===== src/rtl/load_store_unit_pkg.sv =====
// Shared definitions for the load/store unit.
//   - Memory access-type encodings understood by the data memory block.
//   - RV32I load/store funct3 encodings.
//   - lsu_state_t FSM state encoding.
//   - Helpers that decode funct3 into access size, legality and memory access type.
package load_store_unit_pkg;

  // Memory access-type encodings (existing memory block contract).
  localparam logic [1:0] BYTE_MEM_ACCESS = 2'b00;
  localparam logic [1:0] HALF_MEM_ACCESS = 2'b01;
  localparam logic [1:0] WORD_MEM_ACCESS = 2'b10;

  // RV32I funct3 for loads.
  localparam logic [2:0] F3_LB  = 3'b000;
  localparam logic [2:0] F3_LH  = 3'b001;
  localparam logic [2:0] F3_LW  = 3'b010;
  localparam logic [2:0] F3_LBU = 3'b100;
  localparam logic [2:0] F3_LHU = 3'b101;
  // RV32I funct3 for stores.
  localparam logic [2:0] F3_SB  = 3'b000;
  localparam logic [2:0] F3_SH  = 3'b001;
  localparam logic [2:0] F3_SW  = 3'b010;

  typedef enum logic [1:0] {
    IDLE   = 2'd0,
    ACCESS = 2'd1,
    SPLIT  = 2'd2,
    RESP   = 2'd3
  } lsu_state_t;

  // Access size minus one, in bytes: 0 = byte, 1 = half, 3 = word.
  // Doubles as the index of the last beat of a split access.
  function automatic logic [1:0] f3_size_m1(input logic [2:0] f3);
    case (f3[1:0])
      2'b00:   f3_size_m1 = 2'd0;
      2'b01:   f3_size_m1 = 2'd1;
      default: f3_size_m1 = 2'd3;
    endcase
  endfunction

  function automatic logic [1:0] f3_mem_type(input logic [2:0] f3);
    case (f3[1:0])
      2'b00:   f3_mem_type = BYTE_MEM_ACCESS;
      2'b01:   f3_mem_type = HALF_MEM_ACCESS;
      default: f3_mem_type = WORD_MEM_ACCESS;
    endcase
  endfunction

  function automatic logic f3_legal(input logic write, input logic [2:0] f3);
    if (write)
      f3_legal = (f3 == F3_SB) || (f3 == F3_SH) || (f3 == F3_SW);
    else
      f3_legal = (f3 == F3_LB) || (f3 == F3_LH) || (f3 == F3_LW) ||
                 (f3 == F3_LBU) || (f3 == F3_LHU);
  endfunction

endpackage


===== src/rtl/load_store_unit_extend.sv =====
// load_extend: combinational sign/zero extension of an assembled read word.
// Ports:
//   funct3_i  load funct3 (LB/LH sign-extend, LBU/LHU zero-extend, LW pass)
//   data_i    assembled little-endian read data, meaningful bytes at the bottom
//   data_o    extended result
module load_extend
  import load_store_unit_pkg::*;
(
  input  logic [2:0]  funct3_i,
  input  logic [31:0] data_i,
  output logic [31:0] data_o
);

  always_comb begin
    data_o = data_i;
    case (funct3_i)
      F3_LB:   data_o = {{24{data_i[7]}}, data_i[7:0]};
      F3_LH:   data_o = {{16{data_i[15]}}, data_i[15:0]};
      F3_LBU:  data_o = {24'h0, data_i[7:0]};
      F3_LHU:  data_o = {16'h0, data_i[15:0]};
      default: data_o = data_i;
    endcase
  end

endmodule


===== src/rtl/load_store_unit.sv =====
// load_store_unit: turns an execute-stage load/store request into memory port
// transactions and returns one registered response pulse per request.
//
// Ports:
//   clk, rst_n              clock, asynchronous active-low reset
//   req_valid/req_ready     request handshake; req_write, req_funct3,
//                           req_addr, req_wdata describe the access
//   rsp_valid               one-cycle response pulse (no backpressure)
//   rsp_rdata, rsp_fault    extended load data / access fault
//   mem_*                   registered memory port; mem_data_out is the
//                           memory's combinational, zero-extended read data
//
// Handshake: a request transfers on a posedge where req_valid && req_ready;
// req_ready is high only in IDLE, so at most one request is in flight and its
// response pulses before the next one can be accepted.
//
// Build option: defining MISALIGN_TRAP_EN makes misaligned half/word accesses
// fault instead of being split into byte beats; the SPLIT path is then absent.
module load_store_unit
  import load_store_unit_pkg::*;
#(
  parameter int DATA_WIDTH = 32,
  parameter int WORDS      = 1024
) (
  input  logic                  clk,
  input  logic                  rst_n,
  input  logic                  req_valid,
  output logic                  req_ready,
  input  logic                  req_write,
  input  logic [2:0]            req_funct3,
  input  logic [DATA_WIDTH-1:0] req_addr,
  input  logic [DATA_WIDTH-1:0] req_wdata,
  output logic                  rsp_valid,
  output logic [DATA_WIDTH-1:0] rsp_rdata,
  output logic                  rsp_fault,
  output logic [DATA_WIDTH-1:0] mem_addr,
  output logic [DATA_WIDTH-1:0] mem_data_in,
  output logic                  mem_write,
  output logic                  mem_read,
  output logic [1:0]            mem_access_type,
  input  logic [DATA_WIDTH-1:0] mem_data_out
);

  localparam logic [DATA_WIDTH-1:0] ADDR_LIMIT = DATA_WIDTH'(WORDS * 4);

  lsu_state_t            state_q, state_d;
  logic                  write_q, write_d;
  logic [2:0]            funct3_q, funct3_d;
  logic                  fault_q, fault_d;
  logic [DATA_WIDTH-1:0] asm_q, asm_d;
  logic [DATA_WIDTH-1:0] mem_addr_q, mem_addr_d;
  logic [DATA_WIDTH-1:0] mem_data_in_q, mem_data_in_d;
  logic                  mem_write_q, mem_write_d;
  logic                  mem_read_q, mem_read_d;
  logic [1:0]            mem_type_q, mem_type_d;
`ifndef MISALIGN_TRAP_EN
  logic [DATA_WIDTH-1:0] addr_q, addr_d;
  logic [DATA_WIDTH-1:0] wdata_q, wdata_d;
  logic [1:0]            beat_q, beat_d;
  logic [1:0]            next_beat;
`endif

  // Request decode, evaluated against the live request at accept time.
  logic [1:0]            req_size_m1;
  logic [DATA_WIDTH-1:0] req_last;
  logic                  req_misal;
  logic                  req_fault;
  logic [DATA_WIDTH-1:0] req_wmask;

  assign req_size_m1 = f3_size_m1(req_funct3);
  // Last byte touched; a wrapped sum is still caught because req_addr itself
  // must then be at or beyond the limit.
  assign req_last    = req_addr + DATA_WIDTH'(req_size_m1);
  assign req_misal   = ((req_size_m1 == 2'd1) && req_addr[0]) ||
                       ((req_size_m1 == 2'd3) && (req_addr[1:0] != 2'b00));

  always_comb begin
    req_fault = !f3_legal(req_write, req_funct3) ||
                (req_addr >= ADDR_LIMIT) || (req_last >= ADDR_LIMIT);
`ifdef MISALIGN_TRAP_EN
    req_fault = req_fault || req_misal;
`endif
  end

  always_comb begin
    case (req_size_m1)
      2'd0:    req_wmask = {24'h0, req_wdata[7:0]};
      2'd1:    req_wmask = {16'h0, req_wdata[15:0]};
      default: req_wmask = req_wdata;
    endcase
  end

`ifndef MISALIGN_TRAP_EN
  assign next_beat = beat_q + 2'd1;
`endif

  always_comb begin
    state_d       = state_q;
    write_d       = write_q;
    funct3_d      = funct3_q;
    fault_d       = fault_q;
    asm_d         = asm_q;
    mem_addr_d    = mem_addr_q;
    mem_data_in_d = mem_data_in_q;
    mem_write_d   = mem_write_q;
    mem_read_d    = mem_read_q;
    mem_type_d    = mem_type_q;
`ifndef MISALIGN_TRAP_EN
    addr_d        = addr_q;
    wdata_d       = wdata_q;
    beat_d        = beat_q;
`endif
    case (state_q)
      IDLE: begin
        if (req_valid) begin
          write_d  = req_write;
          funct3_d = req_funct3;
          fault_d  = req_fault;
          asm_d    = '0;
`ifndef MISALIGN_TRAP_EN
          addr_d   = req_addr;
          wdata_d  = req_wdata;
`endif
          if (req_fault) begin
            state_d = RESP;
`ifndef MISALIGN_TRAP_EN
          end else if (req_misal) begin
            state_d       = SPLIT;
            beat_d        = 2'd0;
            mem_addr_d    = req_addr;
            mem_type_d    = BYTE_MEM_ACCESS;
            mem_read_d    = !req_write;
            mem_write_d   = req_write;
            mem_data_in_d = req_write ? {24'h0, req_wdata[7:0]} : '0;
`endif
          end else begin
            state_d       = ACCESS;
            mem_addr_d    = req_addr;
            mem_type_d    = f3_mem_type(req_funct3);
            mem_read_d    = !req_write;
            mem_write_d   = req_write;
            mem_data_in_d = req_write ? req_wmask : '0;
          end
        end
      end
      ACCESS: begin
        if (!write_q) asm_d = mem_data_out;
        mem_read_d  = 1'b0;
        mem_write_d = 1'b0;
        state_d     = RESP;
      end
`ifndef MISALIGN_TRAP_EN
      SPLIT: begin
        // Byte beat k lands in assembly bits [8k+7:8k] (little-endian).
        if (!write_q) asm_d[8*beat_q +: 8] = mem_data_out[7:0];
        if (beat_q == f3_size_m1(funct3_q)) begin
          mem_read_d  = 1'b0;
          mem_write_d = 1'b0;
          state_d     = RESP;
        end else begin
          beat_d        = next_beat;
          mem_addr_d    = addr_q + DATA_WIDTH'(next_beat);
          mem_data_in_d = write_q ? {24'h0, wdata_q[8*next_beat +: 8]} : '0;
        end
      end
`endif
      RESP:    state_d = IDLE;
      default: state_d = IDLE;
    endcase
  end

  always_ff @(posedge clk or negedge rst_n) begin
    if (!rst_n) begin
      state_q       <= IDLE;
      write_q       <= 1'b0;
      funct3_q      <= 3'b000;
      fault_q       <= 1'b0;
      asm_q         <= '0;
      mem_addr_q    <= '0;
      mem_data_in_q <= '0;
      mem_write_q   <= 1'b0;
      mem_read_q    <= 1'b0;
      mem_type_q    <= WORD_MEM_ACCESS;
`ifndef MISALIGN_TRAP_EN
      addr_q        <= '0;
      wdata_q       <= '0;
      beat_q        <= 2'd0;
`endif
    end else begin
      state_q       <= state_d;
      write_q       <= write_d;
      funct3_q      <= funct3_d;
      fault_q       <= fault_d;
      asm_q         <= asm_d;
      mem_addr_q    <= mem_addr_d;
      mem_data_in_q <= mem_data_in_d;
      mem_write_q   <= mem_write_d;
      mem_read_q    <= mem_read_d;
      mem_type_q    <= mem_type_d;
`ifndef MISALIGN_TRAP_EN
      addr_q        <= addr_d;
      wdata_q       <= wdata_d;
      beat_q        <= beat_d;
`endif
    end
  end

  logic [DATA_WIDTH-1:0] ext_data;

  load_extend u_extend (
    .funct3_i (funct3_q),
    .data_i   (asm_q),
    .data_o   (ext_data)
  );

  // Response fields decode straight from registered state, so the pulse is
  // glitch-free and lasts exactly the RESP cycle.
  assign req_ready       = (state_q == IDLE);
  assign rsp_valid       = (state_q == RESP);
  assign rsp_fault       = (state_q == RESP) && fault_q;
  assign rsp_rdata       = ((state_q == RESP) && !write_q && !fault_q) ? ext_data : '0;
  assign mem_addr        = mem_addr_q;
  assign mem_data_in     = mem_data_in_q;
  assign mem_write       = mem_write_q;
  assign mem_read        = mem_read_q;
  assign mem_access_type = mem_type_q;

endmodule


===== config.mk =====
export PLATFORM = ihp-sg13g2
export DESIGN_NAME = load_store_unit
export DESIGN_NICKNAME = d
export VERILOG_FILES = /design/src/rtl/load_store_unit_pkg.sv /design/src/rtl/load_store_unit_extend.sv /design/src/rtl/load_store_unit.sv
export SDC_FILE = /design/constraint.sdc
export NUM_CORES = 1
export LEC_CHECK = 0
export BUFFER_PORTS_ARGS = -buffer_cell sg13g2_buf_2
export CORE_MARGIN = 22
export CORE_UTILIZATION = 47
export CTS_BUF_LIST = sg13g2_buf_16
export CTS_CLUSTER_DIAMETER = 60
export CTS_CLUSTER_SIZE = 7
export DETAILED_ROUTE_END_ITERATION = 6
export PLACE_DENSITY = 0.71
export SKIP_CTS_REPAIR_TIMING = 1
export SYNTH_ARGS = -nofsm -noshare
export SYNTH_HDL_FRONTEND = slang
export SYNTH_SLANG_ARGS = --single-unit

===== constraint.sdc =====
create_clock -name clk -period 1.5 [get_ports clk]
set_clock_uncertainty 0.1 [all_clocks]
set_input_delay 0.225 -clock clk [delete_from_list [all_inputs] [get_ports clk]]
set_output_delay 0.225 -clock clk [all_outputs]
set_load 0.01 [all_outputs]

; ---- Yosys cells after proc, flatten, opt, wreduce, memory -nomap -nowiden
; Cells that the tools add are included.
[totals]
in_bits = 103
output_inout_bits = 103
regBits = 173
elab_cells = 120
[classes]
n_lt_le_gt_ge = 2
n_bitwise = 1
muxes = 43
n_eq_ne = 22
n_reduce_logical = 32
n_addsub = 4
shift = 3
[op_table]
columns = op, n
row1 = $mux W32, 12
row2 = $pmux W32 S2, 3
row3 = $pmux W32 S4, 1
row4 = $pmux W32 S3, 1
row5 = $add A32 B2 Y32, 2
row6 = $ge A32 B13 Y1 const B, 2
row7 = $neg A5 Y34, 1
row8 = $shift A8 B34 Y32 const A, 1
row9 = $shiftx A8 B34 Y32, 1
row10 = $bwmux W32, 1
row11 = $shiftx A32 B6 Y8, 1
row12 = $mux W2, 10
row13 = $mux W8, 2
row14 = $pmux W2 S2, 4
row15 = $eq A3 B3 Y1 const B, 4
row16 = $ne A2 B2 Y1 const B, 6
row17 = $reduce_and A4 Y1, 3
row18 = $eq A2 B1 Y1 const B, 4
row19 = $logic_not A2 Y1, 4
row20 = $pmux W2 S4, 1
row21 = $logic_or A1 B1 Y1, 7
row22 = $eq A2 B2 Y1 const B, 3
row23 = $eq A3 B1 Y1 const B, 2
row24 = $logic_not A3 Y1, 2
row25 = 14 further kinds, 29

; ---- Depth between registers and ports, before layout
; Gate-level depths: netlist of the first run.
[logic_depth]
ltp_word = 12
ltp_mapped = 9
depth_no_buf = 5

; ---- Modules after synthesis
; Synthesis of the first run repeated with hierarchy kept, for this count alone.
[unflattened]
cells_unflattened = 859
area_unflattened_um2 = 15879.8
[modules_own_cells]
columns = mod, n_inst, seq_area_each_um2, cells_per_inst, area_per_inst_um2
row1 = load_store_unit, 1, 8475.1, 803, 15208.5
row2 = load_extend, 1, 0.0, 56, 671.3

; ---- Least setup slack after synthesis of the first run
; OpenSTA, ideal clock, no wires.
[synth_timing]
path_kind = in2reg
start = input req_addr[17]
end = register mem_addr_q[4] (netlist: mem_addr[4])
cell_stages = 8
setup_slack_ns = 0.022
required_time_ns = 1.278
n_path_buf = 3
setup_ns = 0.122
arrival_time_ns = 1.256
cell_sequence = nor4_2 nand4_1 nor4_2 buf_8 a21o_2 buf_16 buf_16 mux2_1
[synth_between]
elab_chain_cells = 5
elab_cells_between_ends = 7
cone_classes = add/sub (1) / order compare (2) / eq/ne (1) / reduce/logical (3)
[synth_lines]
columns = item, line_no
row1 = "start, declared", load_store_unit.sv:31  ; input logic [DATA_WIDTH-1:0] req_addr,
row2 = $add A32 B2 Y32 / $ge A32 B13 Y1 (equally long branches), "load_store_unit.sv:73, load_store_unit.sv:79"
row3 = $ge A32 B13 Y1 / $logic_or A1 B1 Y1 (equally long branches), "load_store_unit.sv:79, load_store_unit.sv:78"
row4 = $logic_or A1 B1 Y1 *, load_store_unit.sv:79  ; (req_addr >= ADDR_LIMIT) || (req_last >= ADDR_LIMIT);
row5 = $ne A2 B2 Y1 (no source line) *, -
row6 = $reduce_and A4 Y1 (no source line) *, -
row7 = "end signal, assigned", load_store_unit.sv:195  ; mem_addr_q <= mem_addr_d;
row8 = "end, declared", load_store_unit.sv:51  ; logic [DATA_WIDTH-1:0] mem_addr_q, mem_addr_d;
; Mark *: on every way between the ends. The rest lies on a longest branch, timed or not.
; A chain may end at the register's enable or synchronous reset.

; ---- Final worst setup path of the first run
[layout_timing]
start = register funct3_q[0]
end = output rsp_rdata[16]
[layout_between]
elab_chain_cells = 3
elab_cells_between_ends = 6
cone_classes = eq/ne (3) / mux (2) / reduce/logical (1)
[layout_lines]
columns = item, line_no
row1 = "start, declared", load_store_unit.sv:48  ; logic [2:0] funct3_q, funct3_d;
row2 = "start signal, assigned", load_store_unit.sv:192  ; funct3_q <= funct3_d;
row3 = $eq A3 B3 Y1 (tied with other cells), load_store_unit_extend.sv:16  ; case (funct3_i)
row4 = $pmux W32 S4 *, load_store_unit_extend.sv:16
row5 = $mux W32 *, load_store_unit.sv:221  ; assign rsp_rdata = ((state_q == RESP) && !write_q && !fault_q) ? ext_data : '0;
row6 = "end, declared", load_store_unit.sv:34  ; output logic [DATA_WIDTH-1:0] rsp_rdata,
; Marks and branches as above.

==> qor.csv, run 1 <==
stage;metric;value;unit
routing;via_count;7858;
synth;synthesis.nets;1026;
timing;period_minus_slack;1.52;ns
floorplan;placeableCoreArea;35000;µm²
routing;avgViaCountPerCell;6.04;
synth;yosys-top-cells-area;dfrbpq_1 50%, mux2_1 14%, nand2_1 4.6%, o21ai_1 4.0%, a22oi_1 2.4%;
pwr;max-vdd-ir-drop;20.2;mV
timing;timing.final.setup_violations;1;
clock_network;cts.reportedPaths.clkPinSlew;0.02;ns
pwr;switchingPower;6.07;mW
clock_network;clock_sink_count;173;
pwr;cell_internal_pwr;17.3;mW
synth;seq_area_frac_synth;50.2;%
routing;metal2_length;19700;µm
layout;layout-drive-gt1-share;27.1;%
run_status;status;finished, violations left;
timing;rsz0062_at_grt;true;
clock_network;cts_inserted_buffers;49;
global_route;grt_pass1_vias;8260;
clock_network;tritoncts;done;
synth;yosys_register_bits;173;
pwr;switching_share;25.9;%
placed_design;io_buffers;205;
global_route;grt-ovfl-total;0;
routing;wl_metal4;975;µm
floorplan;start_util;48.2;%
routing;detailedRoute.firstIterationViolations;326;
routing;route.detailed.wl_per_inst;29.9;µm
timing;slew_violations;0;
layout;area_growth_syn_to_layout;31.1;%
placed_design;routabilityCongestion;0.604;
synth;post-synth-top-area-cell;dfrbpq_1;
pwr;clock_share_of_power;27.9;%
timing;max_freq;660;MHz
floorplan;die-width;234;µm
pwr;power.share.combinational;30.4;%
pwr;sequential_share_of_power;41.7;%
floorplan;number_of_well_taps;0;
timing;hold_viol_final;0;
min_path;holdCritPathClass;in2reg;
synth;postSynthCellCount;923;
timing;tightestPinTransition;0.462;ns
placed_design;place_ws;-0.211;ns
pwr;total_leakage_power;991;nW
synth;synth_most_common_cell;dfrbpq_1;
floorplan;die_height;234;µm
setup_path;worstPathMaxFanout;5;
synth;yosys_warnings;1;
setup_path;timing.critical_path.to_type;primary output;
layout;finalCoreUtilization;63.2;%
layout;fill_cells;1727;
timing;slew_margin_rel;81.6;%
layout;number_of_nets_in_the_layout;1394;
routing;detail_route.drc_violations;0;
layout;multi_input_combinational_cell_area;7260;µm²
run_status;violations;max-fanout violations, negative setup slack;
global_route;number_of_antenna_violations_at_the_first_check_in_global_routing;0;
timing;final.period_utilization;101;%
layout;n_antenna_cell;0;
routing;total_iterations_of_the_first_detailed_routing_run;4;
synth;ys_types;35;
floorplan;fp-row-count;49;
global_route;grt_first_pass_wirelength;58000;µm
timing;setup_slack;-0.0158;ns
clock_network;largest_buffer_count_on_any_clock_path;3;
global_route;largest_net_degree_at_the_start_of_global_routing;17;
synth;syn_area;16900;µm²
pwr;cellPowerDensity;1060;nW/µm²
global_route;grt_util_all_layers;9.24;%
placed_design;dpl.cell_count;1220;
layout;regArea;8490;µm²
clock_network;clock_tree.root_cell;buf_16;
placed_design;hpwl;30600;µm
floorplan;floorplan.io_pins;206;
synth;yosys_most_used_dff;dfrbpq_1;
routing;detailroute.wirelength.metal3;18300;µm
floorplan;design.die.area;54500;µm²
setup_path;setup.worst_path.start_class;flop;
clock_network;clk-insertion-delay-late;0.29;ns
synth;synth_common_cells;173 x dfrbpq_1, 127 x mux2_1, 107 x nand2_1;
routing;ant_nets;0;
setup_path;timing.critical_path.required;1.17;ns
run;max-cap-violations;0;
routing;detail_route.wirelength;39000;µm
layout;fin_cells;1302;
synth;synth_top_cell_area_share;50.2;%
clock_network;h-tree-depth;5;
timing;fanout_violations;1;
setup_path;critPathKind;reg2out;
synth;synth.avg_cell_area;18.3;µm²
pwr;total_power;23.4;mW
setup_path;cp.arrival;1.19;ns
## cells in the final DEF, fill, tap and decap left out, types with 6 or more instances in the layout
master / instances
a21o_1: 16
a21oi_2: 23
a221oi_1: 9
a22oi_1: 37
and2_1: 39
buf_1: 139
buf_16: 51
buf_2: 232
buf_8: 18
dfrbpq_1: 167
dfrbpq_2: 6
inv_1: 64
mux2_1: 127
mux4_1: 8
nand2_1: 105
nand2b_1: 19
nand3_1: 22
nand4_1: 31
nor2_1: 21
nor2_2: 6
nor2b_1: 8
nor3_1: 17
nor4_1: 7
o21ai_1: 74
or2_1: 6
xnor2_1: 8
## final cells by class
| class | instances | area share [%] |
|---|---|---|
| inverter | 54 | 1.37 |
| clock inverter | 13 | 0.320 |
| multi-input combinational | 612 | 32.8 |
| sequential | 173 | 38.3 |
| clock buffer | 49 | 10.0 |
| timing repair buffer | 401 | 17.1 |
## power by group through the flow
| stage | logic, mW | registers, mW | clock network [mW] |
|---|---|---|---|
| after floorplan | 5.35 | 9.51 | 0 |
| after detailed placement | 6.84 | 9.78 | 0 |
| after CTS | 6.88 | 9.75 | 6.57 |
| after global routing | 7.80 | 9.93 | 6.78 |
| after global placement | 6.70 | 9.75 | 0 |
| final | 7.13 | 9.76 | 6.53 |
## sequential cells by signal, indices dropped and copies added (netlist names)
signal           cells
mem_write            1
state_q              2
wdata_q             32
beat_q               2
funct3_q             3
mem_read             1
mem_addr            32
write_q              1
asm_q               32
mem_data_in         32
fault_q              1
mem_access_type      2
addr_q              32
## path summary, 6_finish.rpt
path | from | cells past startpoint | slack, ns | end
min | req_wdata[25] | 2 | 0.04 | wdata_q[25]
max in group asynchronous | rst_n | 3 | 0.67 | addr_q[24]
min reg2reg | asm_q[3] | 2 | 0.18 | asm_q[3]
min in group asynchronous | rst_n | 2 | 0.25 | addr_q[8]
max | funct3_q[0] | 6 | -0.02 | rsp_rdata[16]
max reg2reg | state_q[0] | 8 | 0.07 | mem_addr[25]
## worst max-delay path, cell delays in order, from the launching register on
cell	delay (ns)
dfrbpq_2	0.21
buf_2	0.10
a21oi_1	0.06
or3_2	0.25
buf_2	0.12
a21oi_2	0.07
buf_2	0.10
## cell families (layout without fill, tap and decap cells)
kind of cell | count (synthesis) | in the layout | share of synthesized area [%]
AOI/OAI and AO/OA | 165 | 165 | 9.92
xor gates and xnor gates | 9 | 9 | 0.774
buffers and inverters | 138 | 517 | 7.67
DFF | 173 | 173 | 50.2
muxes | 135 | 135 | 15.5
and+or+nand+nor | 303 | 303 | 16.0
## per-layer routing
| layer | global-route usage (%) | part of all wire [%] |
|---|---|---|
| Metal2 | 21.6 | 50 |
| Metal3 | 15.8 | 47 |
| Metal4 | 0.177 | 2.5 |
| Metal5 | 0 | 0 |
## metrics by stage
stage / setup TNS, ns / hold slack (ns) / area [µm²]
2_1_floorplan: 0 / 0.162 / 16900
3_5_place_dp: -10.49 / 0.175 / 19300
6_report: -0.0158 / 0.0407 / 22100
4_1_cts: -5.05 / 0.00260 / 21600
5_1_grt: -0.675 / 0.00261 / 22100
3_3_place_gp: -11.46 / 0.172 / 19300
Power figures use the tool's default switching activity.
==> inputs of run 2 (changes only) <==
--- a/config.mk
+++ b/config.mk
@@ -17,3 +17,4 @@
 export SYNTH_ARGS = -nofsm -noshare
 export SYNTH_HDL_FRONTEND = slang
+export SYNTH_HIERARCHICAL = 1
 export SYNTH_SLANG_ARGS = --single-unit
==> constraint.sdc (replaced) <==
create_clock -name clk -period 1.5 [get_ports clk]
set_clock_uncertainty 0.1 [all_clocks]
set_input_delay 0.375 -clock clk [delete_from_list [all_inputs] [get_ports clk]]
set_output_delay 0.375 -clock clk [all_outputs]
set_load 0.01 [all_outputs]
==> run 2 against run 1 <==
  * The flow still finishes with violations (max-fanout violations, negative setup slack)
  * Critical path depth decreased by 1
  * Global-route usage increased by 0.15 points
  * First-iteration DRC count increased by 6.1%
  * Die area decreased by 4.8%
  * Fmax decreased by 5.9%
  * Total power increased by 2.0%
  * Highest routed layer unchanged
  * Core utilization increased by 3.5 points
  * Critical path type unchanged
  * Largest power group unchanged
  * Non-clock buffer count increased by 8
  * Critical endpoint is now rsp_rdata[22]
  * Combinational power increased by 7.2%
  * Via count decreased by 1.5%
==> qor.csv, run 2 <==
stage;metric;value;unit
routing;ant_nets;0;
timing;slew_margin_rel;84.1;%
placed_design;io_buffers;205;
timing;setup_slack;-0.112;ns
timing;timing.final.setup_violations;35;
placed_design;routabilityCongestion;0.579;
timing;period_minus_slack;1.61;ns
routing;wl_metal4;1750;µm
floorplan;start_util;47.7;%
run;max-cap-violations;0;
layout;layout-drive-gt1-share;30.6;%
routing;via_count;7740;
synth;synth_top_cell_area_share;53.4;%
routing;detail_route.wirelength;39000;µm
clock_network;clock_sink_count;173;
run_status;status;finished, violations left;
setup_path;setup.worst_path.start_class;flop;
synth;synth.avg_cell_area;18.5;µm²
global_route;grt_first_pass_wirelength;55100;µm
min_path;holdCritPathClass;reg2reg;
routing;metal2_length;20100;µm
synth;seq_area_frac_synth;53.4;%
setup_path;cp.arrival;1.14;ns
synth;post-synth-top-area-cell;dfrbpq_1;
synth;syn_area;15900;µm²
clock_network;largest_buffer_count_on_any_clock_path;3;
clock_network;h-tree-depth;5;
routing;total_iterations_of_the_first_detailed_routing_run;4;
global_route;grt.busiest_layer;Metal2;
floorplan;die-width;228;µm
global_route;grt_metal4_use;0.0768;%
routing;route.detailed.wl_per_inst;31.0;µm
timing;max_freq;620;MHz
synth;ys_types;30;
layout;layout_commonest_cell;buf_2;
global_route;number_of_antenna_violations_at_the_first_check_in_global_routing;0;
routing;detailroute.wirelength.metal3;17200;µm
global_route;grt_util_all_layers;9.39;%
clock_network;clk-insertion-delay-late;0.29;ns
setup_path;timing.critical_path.to_type;primary output;
clock_network;tritoncts;done;
global_route;grt_use_metal3;15.1;%
global_route;grt-ovfl-total;0;
pwr;cellPowerDensity;1080;nW/µm²
routing;detail_route.drc_violations;0;
global_route;largest_net_degree_at_the_start_of_global_routing;17;
pwr;max-vdd-ir-drop;20.5;mV
clock_network;cts_inserted_buffers;49;
layout;fin_cells;1261;
timing;setup_total_negative_slack;-1.75;ns
placed_design;dpl.cell_count;1175;
floorplan;fp-row-count;48;
layout;number_of_nets_in_the_layout;1353;
synth;yosys_register_bits;173;
global_route;use_metal2;23.3;%
setup_path;critPathKind;reg2out;
pwr;total_leakage_power;907;nW
layout;layout_common_cells;237 x buf_2, 164 x dfrbpq_1, 130 x buf_1, 101 x nand2_1, 89 x mux2_1;
synth;yosys_most_used_dff;dfrbpq_1;
timing;fanout_violations;1;
timing;slew_violations;0;
synth;yosys-top-cells-area;dfrbpq_1 53%, mux2_1 10%, nand2_1 5.7%, o21ai_1 4.9%, and2_1 3.3%;
synth;synth_most_common_cell;dfrbpq_1;
floorplan;number_of_well_taps;0;
synth;synthesis.nets;962;
layout;n_antenna_cell;0;
timing;rsz0062_at_grt;true;
synth;yosys_warnings;4;
floorplan;design.die.area;51900;µm²
setup_path;worstPathMaxFanout;8;
global_route;grt_pass1_vias;7698;
setup_path;timing.critical_path.required;1.02;ns
synth;postSynthCellCount;859;
clock_network;clock_tree.root_cell;buf_16;
floorplan;die_height;228;µm
layout;area_growth_syn_to_layout;39.7;%
timing;final.period_utilization;107;%
placed_design;hpwl;29700;µm
timing;fin_hold_ws;0.176;ns
clock_network;cts.reportedPaths.clkPinSlew;0.02;ns
timing;tightestPinTransition;0.399;ns
floorplan;placeableCoreArea;33300;µm²
timing;hold_viol_final;0;
floorplan;floorplan.io_pins;206;
run_status;violations;max-fanout violations, negative setup slack;
routing;detailedRoute.firstIterationViolations;346;
routing;avgViaCountPerCell;6.14;
synth;synth_common_cells;173 x dfrbpq_1, 125 x nand2_1, 89 x mux2_1;
-- run 2: worst paths after layout --
path	from	end	slack [ns]	cells past startpoint
min in group asynchronous	rst_n	mem_data_in[3]	0.27	1
max	funct3_q[0]	rsp_rdata[22]	-0.11	5
max in group asynchronous	rst_n	mem_data_in[6]	0.57	3
min reg2reg	mem_addr[24]	mem_addr[24]	0.18	2
max reg2reg	state_q[1]	mem_addr[1]	0.01	9
min	mem_addr[24]	mem_addr[24]	0.18	2
-- run 2: final cells by class --
type,instances,area (µm²)
flip-flops and latches,173,8490
fillers,1488,11100
repair buffers,409,4390
clock buffers,49,2220
multi-input cells,599,6910
inverters,18,98.0
clock inverters,13,70.8
-- run 2: cell families after synthesis --
group	share of synthesized area (%)
AND/OR/NAND/NOR	15.6
XOR/XNOR	2.83
AO/OA/AOI/OAI	11.4
flip-flops	53.4
multiplexers	12.3
buffers and inverters	4.47
-- run 2: critical path, stage by stage (launching register included) --
cell      delay, ns
dfrbpq_2       0.22
mux2_2         0.23
buf_4          0.11
a21o_1         0.13
and2_1         0.07
buf_2          0.08
-- run 2: where the power goes --
group	switching (mW)	internal, mW	total (mW)
clock	1.78	4.75	6.54
combinational	3.44	4.21	7.64
sequential	0.848	8.86	9.71
total	6.06	17.8	23.9
-- run 2: through the flow --
| step | area [µm²] | setup WS (ns) | power, mW | utilization [%] |
|---|---|---|---|---|
| after floorplan | 15900 | 0.0244 | 13.4 | - |
| after CTS | 21100 | -0.255 | 22.4 | 63.3 |
| after global placement | 18800 | -0.339 | 15.6 | 56.4 |
| after detailed placement | 18800 | -0.345 | 15.8 | 56.4 |
| after global routing | 22200 | -0.186 | 24.9 | 66.7 |
| final | 22200 | -0.112 | 23.9 | 66.7 |
-- run 2: layer usage --
| layer | part of all wire, % | up-vias |
|---|---|---|
| Metal1 | - | 3926 |
| Metal2 | 51 | 3574 |
| Metal3 | 44 | 240 |
| Metal4 | 4.5 | 0 |
| Metal5 | 0 | - |
==> inputs of run 3 (changes only) <==
Settings changed: PLACE_DENSITY 0.71 to 0.82.
==> run 3 against run 2 <==
  * The run still ends with max-fanout violations, negative setup slack unresolved
  * Register-to-register slack got worse by 0.04 ns
  * Sequential cell count unchanged
  * Critical path depth increased by 6
  * Final cell count increased by 1.3%
  * Via count increased by 4.8%
  * Sequential power increased by 0.4%
  * Fmax increased by 3.0%
  * Worst hold slack got worse by 0.00091 ns
  * Wire length increased by 6.1%
  * Total power increased by 2.8%
==> qor.csv, run 3 (synthesis gave the netlist of run 2 again) <==
stage;metric;value;unit
global_route;largest_net_degree_at_the_start_of_global_routing;17;
global_route;grt.busiest_layer;Metal2;
setup_path;timing.critical_path.mode_cell;buf_16;
run;max-cap-violations;0;
layout;layout_common_cells;243 x buf_2, 163 x dfrbpq_1, 125 x buf_1, 108 x nand2_1, 89 x mux2_1;
routing;detailedRoute.firstIterationViolations;483;
setup_path;setup.worst_path.start_class;input pin;
timing;max_freq;639;MHz
global_route;grt_pass1_vias;7830;
setup_path;list_of_cells_traversed_by_the_critical_path;buf_2 -> nor4_2 -> buf_2 -> nand4_1 -> o21ai_1 -> nand3_1 -> buf_4 -> buf_16 -> buf_16 -> buf_16 -> o21ai_1;
layout;layout_commonest_cell;buf_2;
clock_network;clk-insertion-delay-late;0.29;ns
floorplan;placeableCoreArea;33300;µm²
timing;fanout_violations;1;
setup_path;rr_worst_depth;8;
global_route;use_metal2;24.5;%
setup_path;crit_path_max_incr_delay;0.16;ns
global_route;number_of_antenna_violations_at_the_first_check_in_global_routing;0;
setup_path;cp.arrival;1.61;ns
global_route;grt_use_metal3;15.0;%
layout;area_growth_syn_to_layout;42.2;%
pwr;max-vdd-ir-drop;16.5;mV
timing;final.period_utilization;104;%
routing;detail_route.wirelength;41400;µm
global_route;grt_util_all_layers;9.74;%
floorplan;die_height;228;µm
min_path;holdCritPathClass;in2reg;
min_path;hold_path_startpoint;req_wdata[19];
floorplan;design.die.area;51900;µm²
floorplan;die-width;228;µm
setup_path;crit_slowest_cell;nor4_2;
routing;route.detailed.wl_per_inst;32.4;µm
timing;setup_slack;-0.0650;ns
setup_path;rr_startpoint;beat_q[0];
routing;detailroute.wirelength.metal3;17500;µm
placed_design;io_buffers;205;
timing;period_minus_slack;1.56;ns
timing;hold_viol_final;0;
min_path;hold_path_end;mem_data_in[19];
pwr;total_leakage_power;907;nW
floorplan;fp-row-count;48;
placed_design;routabilityCongestion;0.588;
global_route;grt-ovfl-total;0;
routing;avgViaCountPerCell;6.35;
pwr;cellPowerDensity;1090;nW/µm²
floorplan;floorplan.io_pins;206;
timing;slew_violations;0;
timing;setup_total_negative_slack;-2.83;ns
pwr;total_power;24.6;mW
routing;detail_route.drc_violations;0;
layout;finalCoreUtilization;67.9;%
routing;via_count;8113;
timing;timing.final.setup_violations;84;
clock_network;h-tree-depth;5;
clock_network;tritoncts;done;
placed_design;hpwl;30900;µm
routing;metal2_length;21100;µm
global_route;grt_first_pass_wirelength;57200;µm
timing;slew_margin_rel;84.9;%
run_status;violations;max-fanout violations, negative setup slack;
run_status;status;finished, violations left;
routing;wl_metal4;2720;µm
clock_network;clock_sink_count;173;
setup_path;timing.reg2reg.setup_slack;-0.03;ns
min_path;hold-path-cell-count;3;
layout;fill_cells;1385;
layout;layout-drive-gt1-share;31.8;%
layout;n_antenna_cell;0;
clock_network;clock_tree.root_cell;buf_16;
setup_path;timing.critical_path.to_type;flop;
layout;number_of_nets_in_the_layout;1370;
setup_path;critPathKind;in2reg;
clock_network;cts.reportedPaths.clkPinSlew;0.02;ns
routing;ant_nets;0;
setup_path;timing.rr.end;mem_addr[25];
clock_network;cts_inserted_buffers;49;
routing;total_iterations_of_the_first_detailed_routing_run;4;
timing;tightestPinTransition;0.378;ns
placed_design;place_ws;-0.279;ns
setup_path;timing.critical_path.required;1.55;ns
setup_path;worstPathMaxFanout;7;
clock_network;largest_buffer_count_on_any_clock_path;3;
global_route;grt_metal4_use;0.632;%
timing;rsz0062_at_grt;true;
floorplan;number_of_well_taps;0;
floorplan;start_util;47.7;%
-- run 3: cell types whose count changed in the layout (fill, tap and decap cells not counted), sizes merged --
| cell | delta |
|---|---|
| buf | +17 |
-- run 3: metrics by stage --
step | hold WS (ns) | area [µm²] | std cells
2_1_floorplan | 0.161 | 15900 | 859
3_3_place_gp | 0.172 | 18900 | 1185
3_5_place_dp | 0.175 | 18900 | 1185
4_1_cts | 0.126 | 21200 | 1247
5_1_grt | 0.147 | 22600 | 1278
6_report | 0.176 | 22600 | 1278
-- run 3: cell type report --
cell class | count | area, µm² | area share (%)
multi-input cells | 599 | 6920 | 30.6
inverters | 18 | 98.0 | 0.434
flip-flops and latches | 173 | 8490 | 37.6
repair buffers | 426 | 4780 | 21.2
clock inverters | 13 | 70.8 | 0.313
clock buffers | 49 | 2220 | 9.84
-- run 3: layer usage --
metal,part of all wire [%],vias up
Metal4,6.6,0
Metal5,0,-
Metal3,42,344
Metal1,-,3973
Metal2,51,3796
-- run 3: worst max path at each step --
stage                 start  slack, ns              end  cells past startpoint
2_1_floorplan  req_addr[22]       0.02     mem_addr[12]                      8
3_3_place_gp   req_addr[22]      -0.24     mem_addr[12]                     10
3_5_place_dp   req_addr[22]      -0.28  mem_data_in[20]                     10
4_1_cts          state_q[0]      -0.26    rsp_rdata[24]                      6
5_1_grt         funct3_q[1]      -0.15    rsp_rdata[22]                      6
6_report       req_addr[22]      -0.06  mem_data_in[16]                     11
-- run 3: power breakdown --
group,switching (mW),internal (mW)
logic,3.61,4.63
clock network,1.81,4.75
registers,0.881,8.87
total,6.31,18.3
-- run 3: critical path, delay by kind of cell --
family	cells	cell delay, ns
AO/OA/AOI/OAI	2	0.21
buffers and inverters	6	0.58
AND/OR/NAND/NOR	3	0.44
